<file path="src/rtl/weddinglight_pkg.sv">
// Shared types for the wedding-light pattern sequencer.
// States, mode codes, seed kinds and bounce direction.
package weddinglight_pkg;

    typedef enum logic [1:0] {
        ST_IDLE,
        ST_LOAD,
        ST_RUN,
        ST_NEXT
    } state_e;

    localparam logic [1:0] MODE_ROTL   = 2'd0;
    localparam logic [1:0] MODE_ROTR   = 2'd1;
    localparam logic [1:0] MODE_FILL   = 2'd2;
    localparam logic [1:0] MODE_BOUNCE = 2'd3;

    typedef enum logic [1:0] {
        SEED_ZERO,
        SEED_LSB,
        SEED_MSB
    } seed_e;

    typedef enum logic {
        DIR_LEFT  = 1'b0,
        DIR_RIGHT = 1'b1
    } dir_e;

    function automatic seed_e seed_of(input logic [1:0] m);
        seed_e s;
        unique case (m)
            MODE_ROTL:   s = SEED_LSB;
            MODE_ROTR:   s = SEED_MSB;
            MODE_FILL:   s = SEED_ZERO;
            MODE_BOUNCE: s = SEED_LSB;
            default:     s = SEED_ZERO;
        endcase
        return s;
    endfunction

endpackage

</file>
<file path="src/rtl/weddinglight_prescaler.sv">
// Step-rate prescaler: counts 0..PRESCALE-1 while enabled and not held,
// strobing tick on the last count of each period.
module weddinglight_prescaler #(
    parameter int PRESCALE = 4
) (
    input  logic clk,
    input  logic rst,
    input  logic clear,
    input  logic en,
    input  logic hold,
    output logic tick
);

    localparam int CW = (PRESCALE > 1) ? $clog2(PRESCALE) : 1;
    localparam logic [CW-1:0] LAST = CW'(PRESCALE - 1);

    logic [CW-1:0] cnt_q, cnt_d;

    assign tick = en & ~hold & ~clear & (cnt_q == LAST);

    always_comb begin
        cnt_d = cnt_q;
        if (clear) begin
            cnt_d = '0;
        end else if (en & ~hold) begin
            cnt_d = tick ? '0 : cnt_q + CW'(1);
        end
    end

    always_ff @(posedge clk or negedge rst) begin
        if (!rst) begin
            cnt_q <= '0;
        end else begin
            cnt_q <= cnt_d;
        end
    end

endmodule

</file>
<file path="src/rtl/weddinglight_seq.sv">
// Wedding-light pattern sequencer: ROTL/ROTR/FILL/BOUNCE with stop handling.
// Optional macro WEDDINGLIGHT_HOLD_EN adds a hold input that freezes RUN.
module weddinglight_seq
    import weddinglight_pkg::*;
#(
    parameter int WIDTH          = 16,
    parameter int PRESCALE       = 4,
    parameter int STEPS_PER_MODE = 16
) (
    input  logic             clk,
    input  logic             rst,
    input  logic             start,
    input  logic             stop,
`ifdef WEDDINGLIGHT_HOLD_EN
    input  logic             hold,
`endif
    output logic [WIDTH-1:0] q,
    output logic [1:0]       mode,
    output logic             step_tick,
    output logic             busy
);

    localparam int SCW = $clog2(STEPS_PER_MODE + 1);
    localparam logic [SCW-1:0] LAST_STEP = SCW'(STEPS_PER_MODE - 1);

    state_e           state_q, state_d;
    logic [WIDTH-1:0] q_q, q_d, seed, shifted;
    logic [1:0]       mode_q, mode_d;
    dir_e             dir_q, dir_d, dir_n;
    logic [SCW-1:0]   step_q, step_d;
    logic             pend_q, pend_d;
    logic             tick_q, tick_d;
    logic             bound, hold_w, stop_req, ps_en;

`ifdef WEDDINGLIGHT_HOLD_EN
    assign hold_w = hold;
`else
    assign hold_w = 1'b0;
`endif

    assign ps_en    = (state_q == ST_RUN);
    assign stop_req = stop | pend_q;

    weddinglight_prescaler #(
        .PRESCALE (PRESCALE)
    ) u_prescaler (
        .clk   (clk),
        .rst   (rst),
        .clear (~ps_en),
        .en    (ps_en),
        .hold  (hold_w),
        .tick  (bound)
    );

    always_comb begin
        seed = '0;
        unique case (seed_of(mode_q))
            SEED_ZERO: seed = '0;
            SEED_LSB:  seed = WIDTH'(1);
            SEED_MSB:  seed = {1'b1, {(WIDTH-1){1'b0}}};
            default:   seed = '0;
        endcase
    end

    // Bounce flips direction once the moving light lands on an end bit.
    always_comb begin
        shifted = q_q;
        dir_n   = dir_q;
        unique case (mode_q)
            MODE_ROTL: shifted = {q_q[WIDTH-2:0], q_q[WIDTH-1]};
            MODE_ROTR: shifted = {q_q[0], q_q[WIDTH-1:1]};
            MODE_FILL: shifted = {q_q[WIDTH-2:0], 1'b1};
            MODE_BOUNCE: begin
                if (dir_q == DIR_LEFT) begin
                    shifted = q_q << 1;
                    if (shifted[WIDTH-1]) dir_n = DIR_RIGHT;
                end else begin
                    shifted = q_q >> 1;
                    if (shifted[0]) dir_n = DIR_LEFT;
                end
            end
            default: shifted = q_q;
        endcase
    end

    always_comb begin
        state_d = state_q;
        q_d     = q_q;
        mode_d  = mode_q;
        dir_d   = dir_q;
        step_d  = step_q;
        pend_d  = 1'b0;
        tick_d  = 1'b0;
        unique case (state_q)
            ST_IDLE: begin
                q_d = '0;
                if (start & ~stop) state_d = ST_LOAD;
            end
            ST_LOAD: begin
                step_d = '0;
                dir_d  = DIR_LEFT;
                if (stop) begin
                    state_d = ST_IDLE;
                    q_d     = '0;
                end else begin
                    state_d = ST_RUN;
                    q_d     = seed;
                end
            end
            ST_RUN: begin
                pend_d = stop_req;
                if (bound) begin
                    if (stop_req) begin
                        state_d = ST_IDLE;
                        q_d     = '0;
                        pend_d  = 1'b0;
                    end else begin
                        q_d    = shifted;
                        dir_d  = dir_n;
                        tick_d = 1'b1;
                        step_d = step_q + SCW'(1);
                        if (step_q == LAST_STEP) state_d = ST_NEXT;
                    end
                end
            end
            ST_NEXT: begin
                mode_d = mode_q + 2'd1;
                if (stop) begin
                    state_d = ST_IDLE;
                    q_d     = '0;
                end else begin
                    state_d = ST_LOAD;
                end
            end
            default: state_d = ST_IDLE;
        endcase
    end

    always_ff @(posedge clk or negedge rst) begin
        if (!rst) begin
            state_q <= ST_IDLE;
            q_q     <= '0;
            mode_q  <= MODE_ROTL;
            dir_q   <= DIR_LEFT;
            step_q  <= '0;
            pend_q  <= 1'b0;
            tick_q  <= 1'b0;
        end else begin
            state_q <= state_d;
            q_q     <= q_d;
            mode_q  <= mode_d;
            dir_q   <= dir_d;
            step_q  <= step_d;
            pend_q  <= pend_d;
            tick_q  <= tick_d;
        end
    end

    assign q         = q_q;
    assign mode      = mode_q;
    assign step_tick = tick_q;
    assign busy      = (state_q != ST_IDLE);

endmodule

</file>
<file path="config.mk">
export PLATFORM = ihp-sg13g2
export DESIGN_NAME = weddinglight_seq
export DESIGN_NICKNAME = d
export VERILOG_FILES = /design/src/rtl/weddinglight_pkg.sv /design/src/rtl/weddinglight_prescaler.sv /design/src/rtl/weddinglight_seq.sv
export SDC_FILE = /design/constraint.sdc
export NUM_CORES = 1
export LEC_CHECK = 0
export BUFFER_PORTS_ARGS = -buffer_cell sg13g2_buf_2
export CAP_MARGIN = 15
export CORE_ASPECT_RATIO = 0.75
export CORE_MARGIN = 18
export CORE_UTILIZATION = 51
export DETAILED_ROUTE_END_ITERATION = 12
export PLACE_DENSITY_LB_ADDON = 0.05
export SLEW_MARGIN = 20
export SYNTH_ARGS = -nofsm -noshare
export SYNTH_HDL_FRONTEND = slang
export SYNTH_HIERARCHICAL = 1
export SYNTH_SLANG_ARGS = --single-unit
export TNS_END_PERCENT = 1
</file>
<file path="constraint.sdc">
create_clock -name clk -period 1.25 [get_ports clk]
set_input_delay 0.1875 -clock clk [delete_from_list [all_inputs] [get_ports clk]]
set_output_delay 0.1875 -clock clk [all_outputs]
set_load 0.02 [all_outputs]
</file>
-- Word level (Yosys, flattened, before mapping)
Index checks and enable logic that the tools add are counted.
- flip-flop bits (word level): 30
- output and inout bits: 20
- logic and storage cells: 73
- input bits: 4
- bitwise operators: 4
- equal/unequal tests: 16
- reductions and logical operators: 9
- muxes and demuxes: 33
- $add $sub $neg: 3
- operator list (cell ; number):
    $pmux 16 s4 ; 2
    $mux 16 ; 5
    $pmux 16 s2 ; 1
    $mux 2 ; 7
    $eq 2x2->1 const B ; 6
    $mux 1 ; 12
    $mux 5 ; 2
    $pmux 5 s2 ; 1
    $pmux 2 s4 ; 1
    $eq 2x1->1 const B ; 3
    $ne 2x2->1 const B ; 3
    $pmux 2 s3 ; 1
    $reduce_and 3->1 ; 2
    $add 5x1->5 const B ; 1
    $eq 5x4->1 const B ; 1
    $add 2x1->2 const B ; 2
    $logic_not 2->1 ; 2
    $ne 2x1->1 const B ; 2
    $reduce_and 4->1 ; 1
    $reduce_bool 2->1 ; 2
    $ne 3x2->1 const B ; 1
    $and 1x1->1 ; 2
    $pmux 1 s2 ; 1
    $reduce_and 2->1 ; 1
    3 further kinds ; 3

-- Depth between registers and ports, before layout
Gate-level depths: netlist (run 1).
- word-level depth: 7
- gate-level depth with buffers: 11
- depth with buffers taken out: 8

-- Modules after synthesis
Netlist (run 1), hierarchy kept.
- by module, submodules not included (module ; cells an instance ; sequential area each (um^2) ; instances ; area an instance (um^2)):
    weddinglight_seq ; 167 ; 1371.7 ; 1 ; 2770.4
    weddinglight_prescaler ; 10 ; 98.0 ; 1 ; 177.8

-- Worst setup path before layout (run 1)
Ideal clock, no wire load.
- path kind: register -> register
- start point: register state_q[0]
- end point: register state_q[0]
- library setup time: 0.128 ns
- period minus slack after synthesis: 1.280 ns
- cell stages (with the launch flop): 11
- arrival time: 1.152 ns
- path slack: -0.030 ns
- cell sequence: dfrbpq_1 > buf_8 > nand2b_2 > inv_4 > nand3b_1 > nor3_1 > buf_4 > inv_1 > nor4_1 > nand2_1 > o21ai_1
- word-level cells in the longest chain between the ends: 4
- elaborated cells between the ends (all ways): 10
- classes of those cells: eq/ne (6); mux (1); bitwise (1); reduce/logical (2)
- ends and longest elaborated chain (what ; line ; text):
    start: declaration ; weddinglight_seq.sv:26 ; state_e state_q, state_d;
    start signal: assignment ; weddinglight_seq.sv:149 ; state_q <= state_d;
    $eq 2x2->1 ; weddinglight_seq.sv:41 ; assign ps_en = (state_q == ST_RUN);
    via ps_en ; weddinglight_seq.sv:33 ; logic bound, hold_w, stop_req, ps_en;
    $and 1x1->1 ; weddinglight_prescaler.sv:19 ; assign tick = en & ~hold & ~clear & (cnt_q == LAST);
    via bound ; weddinglight_seq.sv:33 ;
    $ne 2x1->1 (no source line) ; n/a ;
    $reduce_and 3->1 (no source line) ; n/a ;
The timed path passes the listed nets, and every way through them passes these cells.
A chain may end at the register's enable or synchronous reset.

-- Worst setup path in the final report (run 1)
- start point: register state_q[0]
- end point: register q_q[13], in the netlist q[13]
- word-level cells in the longest chain between the ends: 4
- elaborated cells between the ends (all ways): 9
- classes of those cells: eq/ne (5); mux (1); bitwise (1); reduce/logical (2)
- ends and longest elaborated chain (what ; line ; text):
    $eq 2x2->1 ; weddinglight_seq.sv:41 ;
    via ps_en ; weddinglight_seq.sv:33 ;
    $and 1x1->1 ; weddinglight_prescaler.sv:19 ;
    via bound ; weddinglight_seq.sv:33 ;
    $ne 2x1->1 (no source line) ; n/a ;
    $reduce_and 2->1 (no source line) ; n/a ;
    end signal: assignment ; weddinglight_seq.sv:150 ; q_q <= q_d;
    end: declaration ; weddinglight_seq.sv:27 ; logic [WIDTH-1:0] q_q, q_d, seed, shifted;
The timed path passes the listed nets, and every way through them passes these cells.

==> results of run 1 <==
where the power goes:
part	switching (W)	internal (W)
combinational	0.000417	0.000325
sequential	0.0000656	0.00144
clock	0.000222	0.000267
worst max-delay path, delay by kind of cell (launching register included):
family / cells / cell delay, ns
compound gates: 1 / 0.05
mux: 1 / 0.10
simple gates: 5 / 0.50
buf+inv: 3 / 0.27
flops: 1 / 0.18
cell families after synthesis:
family / Yosys count / synth area share
and+or+nand+nor: 69 / 0.216
AOI/OAI and AO/OA: 39 / 0.124
DFF: 30 / 0.498
buffers and inverters: 23 / 0.0739
muxes: 9 / 0.0554
xor gates and xnor gates: 6 / 0.0295
other: 1 / 0.00246
placed cells by master, fill, tap and decap left out, types with 2 or more instances in the layout:
cell type and count:
a21oi_1 9, a22oi_1 5, and2_1 6, and3_1 6, buf_1 16, buf_2 27, buf_4 9, buf_8 2
dfrbpq_1 30, inv_1 16, mux2_1 9, nand2_1 22, nand2b_2 2, nand3_1 4, nand3b_1 2, nand4_1 4
nor2_1 4, nor2_2 2, nor2b_1 7, nor3_1 3, nor4_2 2, o21ai_1 24, tielo 2, xnor2_1 4
xor2_1 2
layout make-up:
class                   count  share of cell area
inverters                  15              0.0256
clock buffers               9              0.0383
tie cells                   2             0.00426
clock inverters             2             0.00319
repair buffers             45               0.120
flip-flops and latches     30               0.431
multi-input cells         123               0.378
per-layer routing:
layer   routed length (µm)  share of wire
Metal5                   0              0
Metal4                  28         0.0054
Metal3                2650           0.51
Metal2                2530           0.49
registers in the layout (all words and copies together) (netlist names):
| name | flops |
|---|---|
| dir_q | 1 |
| pend_q | 1 |
| u_prescaler/cnt_q | 2 |
| step_tick | 1 |
| q | 16 |
| state_q | 2 |
| mode | 2 |
| step_q | 5 |
path summary, 6_finish.rpt:
kind / start / to / slack [ns] / depth (start not counted)
worst max-delay path: state_q[0] / q[13] / 0.03 / 10
worst min-delay path: stop / state_q[0] / 0.18 / 2
worst max register to register: state_q[0] / q[13] / 0.03 / 10
worst min register to register: q[3] / q[3] / 0.30 / 2
max in group asynchronous: rst / pend_q / 0.73 / 2
min in group asynchronous: rst / q[3] / 0.21 / 1
metrics by stage:
stage          TNS (ns)  hold slack, ns  instances  power (W)
3_5_place_dp    -0.0644           0.291        215    0.00224
5_1_grt          -0.782           0.170        226    0.00286
3_3_place_gp          0           0.285        215    0.00223
2_1_floorplan    -0.278           0.269        178    0.00199
6_report              0           0.184        226    0.00273
4_1_cts               0           0.172        226    0.00273
what timing repair did:
item / 4_1_cts / 5_1_grt
cloned: 0 / 0
gates resized for setup: 2 / 7
setup endpoints to repair: 16 / 23
hold endpoints to repair: 0 / 0
pin swaps: 0 / 5
==> results.py, run 1 <==
metrics = {
    "outcome": {
        "status": "completed",
    },
    "critical_path": {
        "cp.arrival_ns": 1.32,
        "cp-start-kind": "flip-flop",
        "path_max_fanout": 8,
        "required_ns": 1.34,
        "cpMaxStageDelayCell": "dfrbpq_1",
        "endpoint_kind": "flip-flop",
        "crit_chain": "nand2b_2, inv_4, nand3b_1, nor3_2, buf_8, mux2_1, nor2b_2, buf_2, nand2_1, o21ai_1",
        "path_class": "flip-flop to flip-flop",
        "critPathMaxStageDelay_ns": 0.18,
    },
    "global_routing": {
        "busiest_layer": "Metal2",
        "grt_max_degree": 9,
        "grt_pass1_wl_um": 8310,
        "grt_usage": 0.0587,
        "grt_remaining_overflow": 0,
        "use_metal4": 0,
        "use_metal2": 0.131,
        "grt_pass1_vias": 1425,
        "antenna_found_initial": 0,
        "metal3_usage": 0.107,
    },
    "cells_and_area": {
        "layout.area.seq_um2": 1470,
        "final_area_um2": 3410,
        "fin_util": 0.607,
        "area_delta_synth_final_pct": 15.6,
        "antenna_cells": 0,
        "multiInputGateArea_um2": 1290,
        "fin_nets": 230,
        "drive_above_1_share": 0.208,
        "num-fill-cells": 304,
    },
    "timing": {
        "worst_slack_ns": 0.0258,
        "rsz0062_at_grt": "yes",
        "drv_slew": 0,
        "drv_fanout": 0,
        "max_freq_mhz": 817,
        "min_period_over_period": 0.979,
        "worst_slew_margin_rel": 0.908,
        "min_period_ns": 1.22,
        "worst_pin_slew_ns": 0.231,
        "finalHoldViolations": 0,
        "setup_viol": 0,
        "skew_ns": 0.00261,
    },
    "clocking": {
        "cts_buffer_depth": 2,
        "cts-buffers-inserted": 9,
        "clock-sinks": 30,
        "cts_setup_buffers": 0,
        "htreeDepth": 3,
        "cts_tree": "built",
        "insertion_delay_ns": 0.21,
        "root_buffer": "buf_4",
        "hold_buffers": 0,
        "clk_pin_slew_ns": 0.04,
    },
    "placed_design": {
        "gp_congestion": 0.470,
        "place_hpwl_um": 4020,
        "detailedPlace.worstSlack_ns": -0.0217,
        "place_area_um2": 3220,
        "port_buffers": 23,
    },
    "logic_synthesis": {
        "ys_warn_count": 4,
        "netlist_top_cells_area": "dfrbpq_1, o21ai_1, mux2_1",
        "yosysMostFrequentCell": "dfrbpq_1",
        "synth_top_area_frac": 0.498,
        "netlist_area_um2": 2950,
        "synth_cells": 177,
        "syn_avg_cell_area_um2": 16.7,
        "synth.distinct_cells": 32,
        "ys_top_cells_by_count": "dfrbpq_1, o21ai_1, nand2_1",
        "synth_top_area_cell": "dfrbpq_1",
        "ys_seq_area_frac": 0.498,
        "synth_ff_type": "dfrbpq_1",
        "yosys_register_bits": 30,
    },
    "floorplanning": {
        "taps": 0,
        "ios": 24,
        "design.core.area_um2": 5610,
        "dieArea_um2": 12600,
        "die_w_um": 124,
        "die_height_um": 102,
        "start_util": 0.525,
        "rows": 17,
    },
    "drt": {
        "drt_wl_total_um": 5210,
        "drc": 0,
        "via_count": 1347,
        "ant_nets": 0,
        "drtIter0Drc": 43,
        "routedWlPerCell_um": 23.0,
        "vias_per_cell": 5.96,
        "detail_route.first_pass.iterations": 4,
    },
    "pwr": {
        "ir_worst_vdd_mv": 12.9,
        "p_leak_nw": 154,
        "cellPowerDensity_nw_per_um2": 802,
    },
    "hold_path": {
        "hold_class": "input port to flip-flop",
    },
    "flow_run": {
        "max_cap_viol_count": 0,
    },
}
Power figures use the tool's default switching activity.
==> run 2: changes to the inputs <==
GPL_TIMING_DRIVEN = 0   (was unset)
==> results.py, run 2 (synthesis results as in run 1) <==
metrics = {
    "placed_design": {
        "detailedPlace.worstSlack_ns": -0.722,
        "port_buffers": 23,
        "place_hpwl_um": 4080,
        "gp_congestion": 0.466,
    },
    "critical_path": {
        "endpoint_kind": "flip-flop",
        "critPathMaxStageDelay_ns": 0.19,
        "path_max_fanout": 8,
        "cpMaxStageDelayCell": "dfrbpq_2",
        "required_ns": 1.33,
        "cp.arrival_ns": 1.42,
        "path_class": "flip-flop to flip-flop",
        "path_delay_family": "simple AND/OR/NAND/NOR gates",
        "crit_chain": "nand2b_2, inv_4, nand3b_1, nor3_2, buf_8, nand3_1, buf_8, buf_16, buf_16, o21ai_1",
        "crit_buf_inv": 5,
        "cp-start-kind": "flip-flop",
    },
    "outcome": {
        "violations": "setup timing",
        "status": "complete, but fails checks",
    },
    "floorplanning": {
        "design.core.area_um2": 5610,
        "die_height_um": 102,
        "ios": 24,
        "die_w_um": 124,
        "start_util": 0.525,
        "taps": 0,
        "dieArea_um2": 12600,
        "rows": 17,
    },
    "pwr": {
        "cellPowerDensity_nw_per_um2": 761,
        "ir_worst_vdd_mv": 6.44,
        "p_leak_nw": 146,
        "totalPowerFinal_w": 0.00276,
    },
    "drt": {
        "drt_wl_total_um": 5790,
        "drtIter0Drc": 74,
        "ant_nets": 0,
        "drc": 0,
        "via_count": 1425,
        "detail_route.first_pass.iterations": 4,
        "vias_per_cell": 5.91,
        "routedWlPerCell_um": 24.0,
    },
    "timing": {
        "min_period_ns": 1.34,
        "min_period_over_period": 1.07,
        "holdWs_ns": 0.156,
        "max_freq_mhz": 747,
        "drv_fanout": 0,
        "skew_ns": 0.00606,
        "setup_tns_ns": -0.556,
        "worst_pin_slew_ns": 0.232,
        "worst_slew_margin_rel": 0.907,
        "finalHoldViolations": 0,
        "rsz0062_at_grt": "yes",
        "worst_slack_ns": -0.0882,
        "drv_slew": 0,
        "setup_viol": 19,
    },
    "clocking": {
        "cts_buffer_depth": 2,
        "hold_buffers": 0,
        "cts_tree": "built",
        "root_buffer": "buf_4",
        "clock-sinks": 30,
        "htreeDepth": 3,
        "cts-buffers-inserted": 9,
        "insertion_delay_ns": 0.22,
        "clk_pin_slew_ns": 0.04,
    },
    "cells_and_area": {
        "layout_commonest_cell": "buf_2",
        "num-fill-cells": 283,
        "largest_reg_flops": 16,
        "fin_nets": 245,
        "drive_above_1_share": 0.249,
        "fin_util": 0.646,
        "most-common-layout-cells": "buf_2, dfrbpq_1, o21ai_1",
        "area_delta_synth_final_pct": 23.1,
        "antenna_cells": 0,
    },
    "flow_run": {
        "max_cap_viol_count": 0,
    },
    "global_routing": {
        "grt_remaining_overflow": 0,
        "antenna_found_initial": 0,
        "grt_pass1_vias": 1527,
        "grt_pass1_wl_um": 9420,
        "grt_usage": 0.0681,
        "grt_max_degree": 9,
    },
    "hold_path": {
        "hold_class": "input port to flip-flop",
    },
}
-- run 2: cell count changes in the layout (fill, tap and decap cells not counted), sizes merged --
cell | before | now
buf | 54 | 69
-- run 2: area by class of cell --
cell class | instances | area (µm²) | share of cell area
buffer | 6 | 102 | 0.0280
clock buffer | 9 | 131 | 0.0360
clock inverter | 2 | 10.9 | 0.00300
inverter | 15 | 92.5 | 0.0255
multi-input combinational | 123 | 1300 | 0.357
sequential | 30 | 1470 | 0.406
tie | 2 | 14.5 | 0.00400
timing repair buffer | 54 | 510 | 0.140
-- run 2: what timing repair did --
action	CTS	global route
pin swaps	14	9
setup buffers	20	3
resized for setup	18	10
setup endpoints to repair	27	26
-- run 2: where the power goes --
part / switching (W) / internal (W)
sequential: 0.0000766 / 0.00144
clock: 0.000240 / 0.000267
combinational: 0.000417 / 0.000323
-- run 2: per-layer routing --
metal / wire (µm) / part of all wire / GRT usage
Metal3: 2870 / 0.50 / 0.117
Metal4: 129 / 0.022 / 0
Metal5: 0 / 0 / 0
Metal2: 2790 / 0.48 / 0.161
-- run 2: final timing paths --
kind / start / end / slack (ns) / depth (start not counted)
min in group asynchronous: rst / q[1] / 0.49 / 3
worst min register to register: q[11] / q[11] / 0.29 / 2
worst max register to register: state_q[0] / q[15] / -0.09 / 10
worst min-delay path: stop / state_q[0] / 0.16 / 2
worst max-delay path: state_q[0] / q[15] / -0.09 / 10
max in group asynchronous: rst / pend_q / 0.69 / 3
-- run 2: through the flow --
step | std cells | area [µm²]
after floorplan | 178 | 2970
after global placement | 201 | 3180
after detailed placement | 214 | 3270
after CTS | 242 | 3630
after global routing | 241 | 3630
final | 241 | 3630
==> run 3: changes to the inputs <==
ABC_AREA = 1   (was unset)
CTS_CLUSTER_SIZE = 8   (was unset)
==> results.py, run 3 <==
metrics = {
    "logic_synthesis": {
        "synth_simple_gate_area_frac": 0.380,
        "netlist_area_um2": 2980,
        "synth-xor-area-share": 0.00975,
        "syn_avg_cell_area_um2": 13.8,
        "netlist_top_cells_area": "dfrbpq_1, nand2_1, nor2_1",
        "synth_cells": 215,
        "synth_compound_area_frac": 0.0518,
        "synthMuxAreaShare": 0,
        "synth.distinct_cells": 21,
        "ys_top_cells_by_count": "nand2_1, dfrbpq_1, nor2_1",
        "synth_ff_type": "dfrbpq_1",
        "synth_comb_area_leader": "simple AND/OR/NAND/NOR gates",
        "synth_top_area_cell": "dfrbpq_1",
        "ys_seq_area_frac": 0.494,
        "yosysMostFrequentCell": "nand2_1",
        "synth_top_area_frac": 0.494,
        "ys_warn_count": 4,
        "yosys_register_bits": 30,
    },
    "global_routing": {
        "antenna_found_initial": 0,
        "grt_pass1_wl_um": 9060,
        "grt_pass1_vias": 1497,
        "use_metal2": 0.152,
        "busiest_layer": "Metal2",
        "metal3_usage": 0.112,
        "grt_remaining_overflow": 0,
        "use_metal4": 0,
        "grt_max_degree": 9,
        "grt_usage": 0.0648,
    },
    "pwr": {
        "ir_worst_vdd_mv": 12.3,
        "p_leak_nw": 138,
        "p_clk_frac": 0.176,
        "power_frac_seq": 0.522,
        "p_sw_w": 0.000801,
        "power_frac_comb": 0.302,
        "switching_share": 0.281,
        "cellPowerDensity_nw_per_um2": 753,
        "p_int_w": 0.00205,
    },
    "critical_path": {
        "endpoint_kind": "flip-flop",
        "cpMaxStageDelayCell": "dfrbpq_2",
        "cp-start-kind": "flip-flop",
        "critPathMaxStageDelay_ns": 0.20,
        "cp.arrival_ns": 1.43,
        "path_class": "flip-flop to flip-flop",
        "crit_buf_inv": 11,
        "path_delay_family": "buffers and inverters",
        "path_max_fanout": 3,
        "crit_chain": "inv_4, nor2_2, inv_2, nor2_2, buf_1, buf_1, buf_1, buf_1, buf_1, buf_1, buf_1, buf_1, buf_1, nor2_1, nor3_2",
        "crit_top_cell": "buf_1",
        "required_ns": 1.35,
    },
    "clocking": {
        "clock-sinks": 30,
        "hold_buffers": 0,
        "insertion_delay_ns": 0.22,
        "cts_tree": "built",
        "htreeDepth": 3,
        "clk_pin_slew_ns": 0.04,
        "cts_buffer_depth": 2,
        "cts-buffers-inserted": 9,
        "root_buffer": "buf_4",
    },
    "outcome": {
        "violations": "setup timing",
        "status": "complete, but fails checks",
    },
    "timing": {
        "drv_fanout": 0,
        "worst_slack_ns": -0.0798,
        "worst_slew_margin_rel": 0.904,
        "setup_tns_ns": -0.0809,
        "min_period_over_period": 1.06,
        "worst_pin_slew_ns": 0.242,
        "min_period_ns": 1.33,
        "setup_viol": 2,
        "skew_ns": 0.00378,
        "max_freq_mhz": 752,
        "rsz0062_at_grt": "yes",
        "drv_slew": 0,
        "finalHoldViolations": 0,
    },
    "placed_design": {
        "detailedPlace.worstSlack_ns": -0.579,
        "gp_congestion": 0.477,
        "port_buffers": 23,
        "dp.cells": 250,
        "place_hpwl_um": 4110,
    },
    "floorplanning": {
        "ios": 24,
        "start_util": 0.527,
        "dieArea_um2": 12700,
        "die_height_um": 102,
        "die_w_um": 124,
        "design.core.area_um2": 5640,
        "rows": 17,
        "taps": 0,
    },
    "cells_and_area": {
        "antenna_cells": 0,
        "area_delta_synth_final_pct": 27.3,
        "layout_commonest_cell": "nand2_1",
        "fin_nets": 295,
        "layout.cells.non_filler": 291,
        "num-fill-cells": 290,
        "drive_above_1_share": 0.192,
        "most-common-layout-cells": "nand2_1, buf_1, nor2_1, dfrbpq_1, buf_2",
        "largest_reg_flops": 16,
    },
    "drt": {
        "ant_nets": 0,
        "drt_wl_total_um": 5920,
        "via_count": 1613,
        "routedWlPerCell_um": 20.3,
        "drtIter0Drc": 87,
        "vias_per_cell": 5.54,
        "drc": 0,
        "detail_route.first_pass.iterations": 4,
    },
    "hold_path": {
        "hold_class": "input port to flip-flop",
    },
    "flow_run": {
        "max_cap_viol_count": 0,
    },
}
## run 3: per-layer routing
layer	routed length (µm)	vias to the layer above
Metal2	3060	723
Metal4	198	2
Metal3	2640	43
Metal1	-	845
Metal5	21	-
## run 3: cells by family (layout without fill, tap and decap cells)
kind of cell	count (synthesis)	after routing
flops	30	30
compound gates	17	17
buf+inv	27	102
xor+xnor	2	2
other cells	1	2
simple gates	138	138
## run 3: worst paths after layout
check	slack (ns)	end	from	cells after the start
min in group asynchronous	0.49	q[8]	rst	3
max	-0.08	u_prescaler/cnt_q[0]	state_q[1]	15
max in group asynchronous	0.68	step_q[0]	rst	3
min reg2reg	0.31	dir_q	dir_q	2
max reg2reg	-0.08	u_prescaler/cnt_q[0]	state_q[1]	15
min	0.22	pend_q	stop	3
## run 3: what timing repair did
action	in CTS	in global routing
pin swaps	2	5
setup endpoints to repair	23	18
resized for setup	12	10
setup buffers	4	27
## run 3: power by group through the flow
stage	registers (W)	clock network [W]	logic (W)
after global placement	0.00150	0	0.000676
after global routing	0.00150	0.000557	0.000967
after CTS	0.00149	0.000512	0.000762
after detailed placement	0.00150	0	0.000724
after floorplan	0.00152	0	0.000486
final	0.00149	0.000501	0.000862
## run 3: final cells by class
type	count	area, µm²	area share
clock inverter	2	10.9	0.00287
multi-input combinational	157	1330	0.350
tie	2	14.5	0.00383
clock buffer	9	131	0.0345
buffer	5	76.2	0.0201
sequential	30	1470	0.389
inverter	22	143	0.0378
timing repair buffer	64	613	0.162
## run 3: tightest hold or removal path, delay by kind of cell
| family | cells | cell delay [ns] |
|---|---|---|
| buffers and inverters | 1 | 0.07 |
| AND/OR/NAND/NOR | 2 | 0.12 |
## run 3: metrics by stage
step | utilization | area, µm² | power (W) | hold slack [ns]
floorplan | - | 2980 | 0.00200 | 0.275
global placement | 0.566 | 3190 | 0.00217 | 0.289
detailed placement | 0.580 | 3270 | 0.00223 | 0.298
CTS | 0.620 | 3500 | 0.00276 | 0.217
global route | 0.671 | 3790 | 0.00302 | 0.218
finish | 0.671 | 3790 | 0.00286 | 0.224
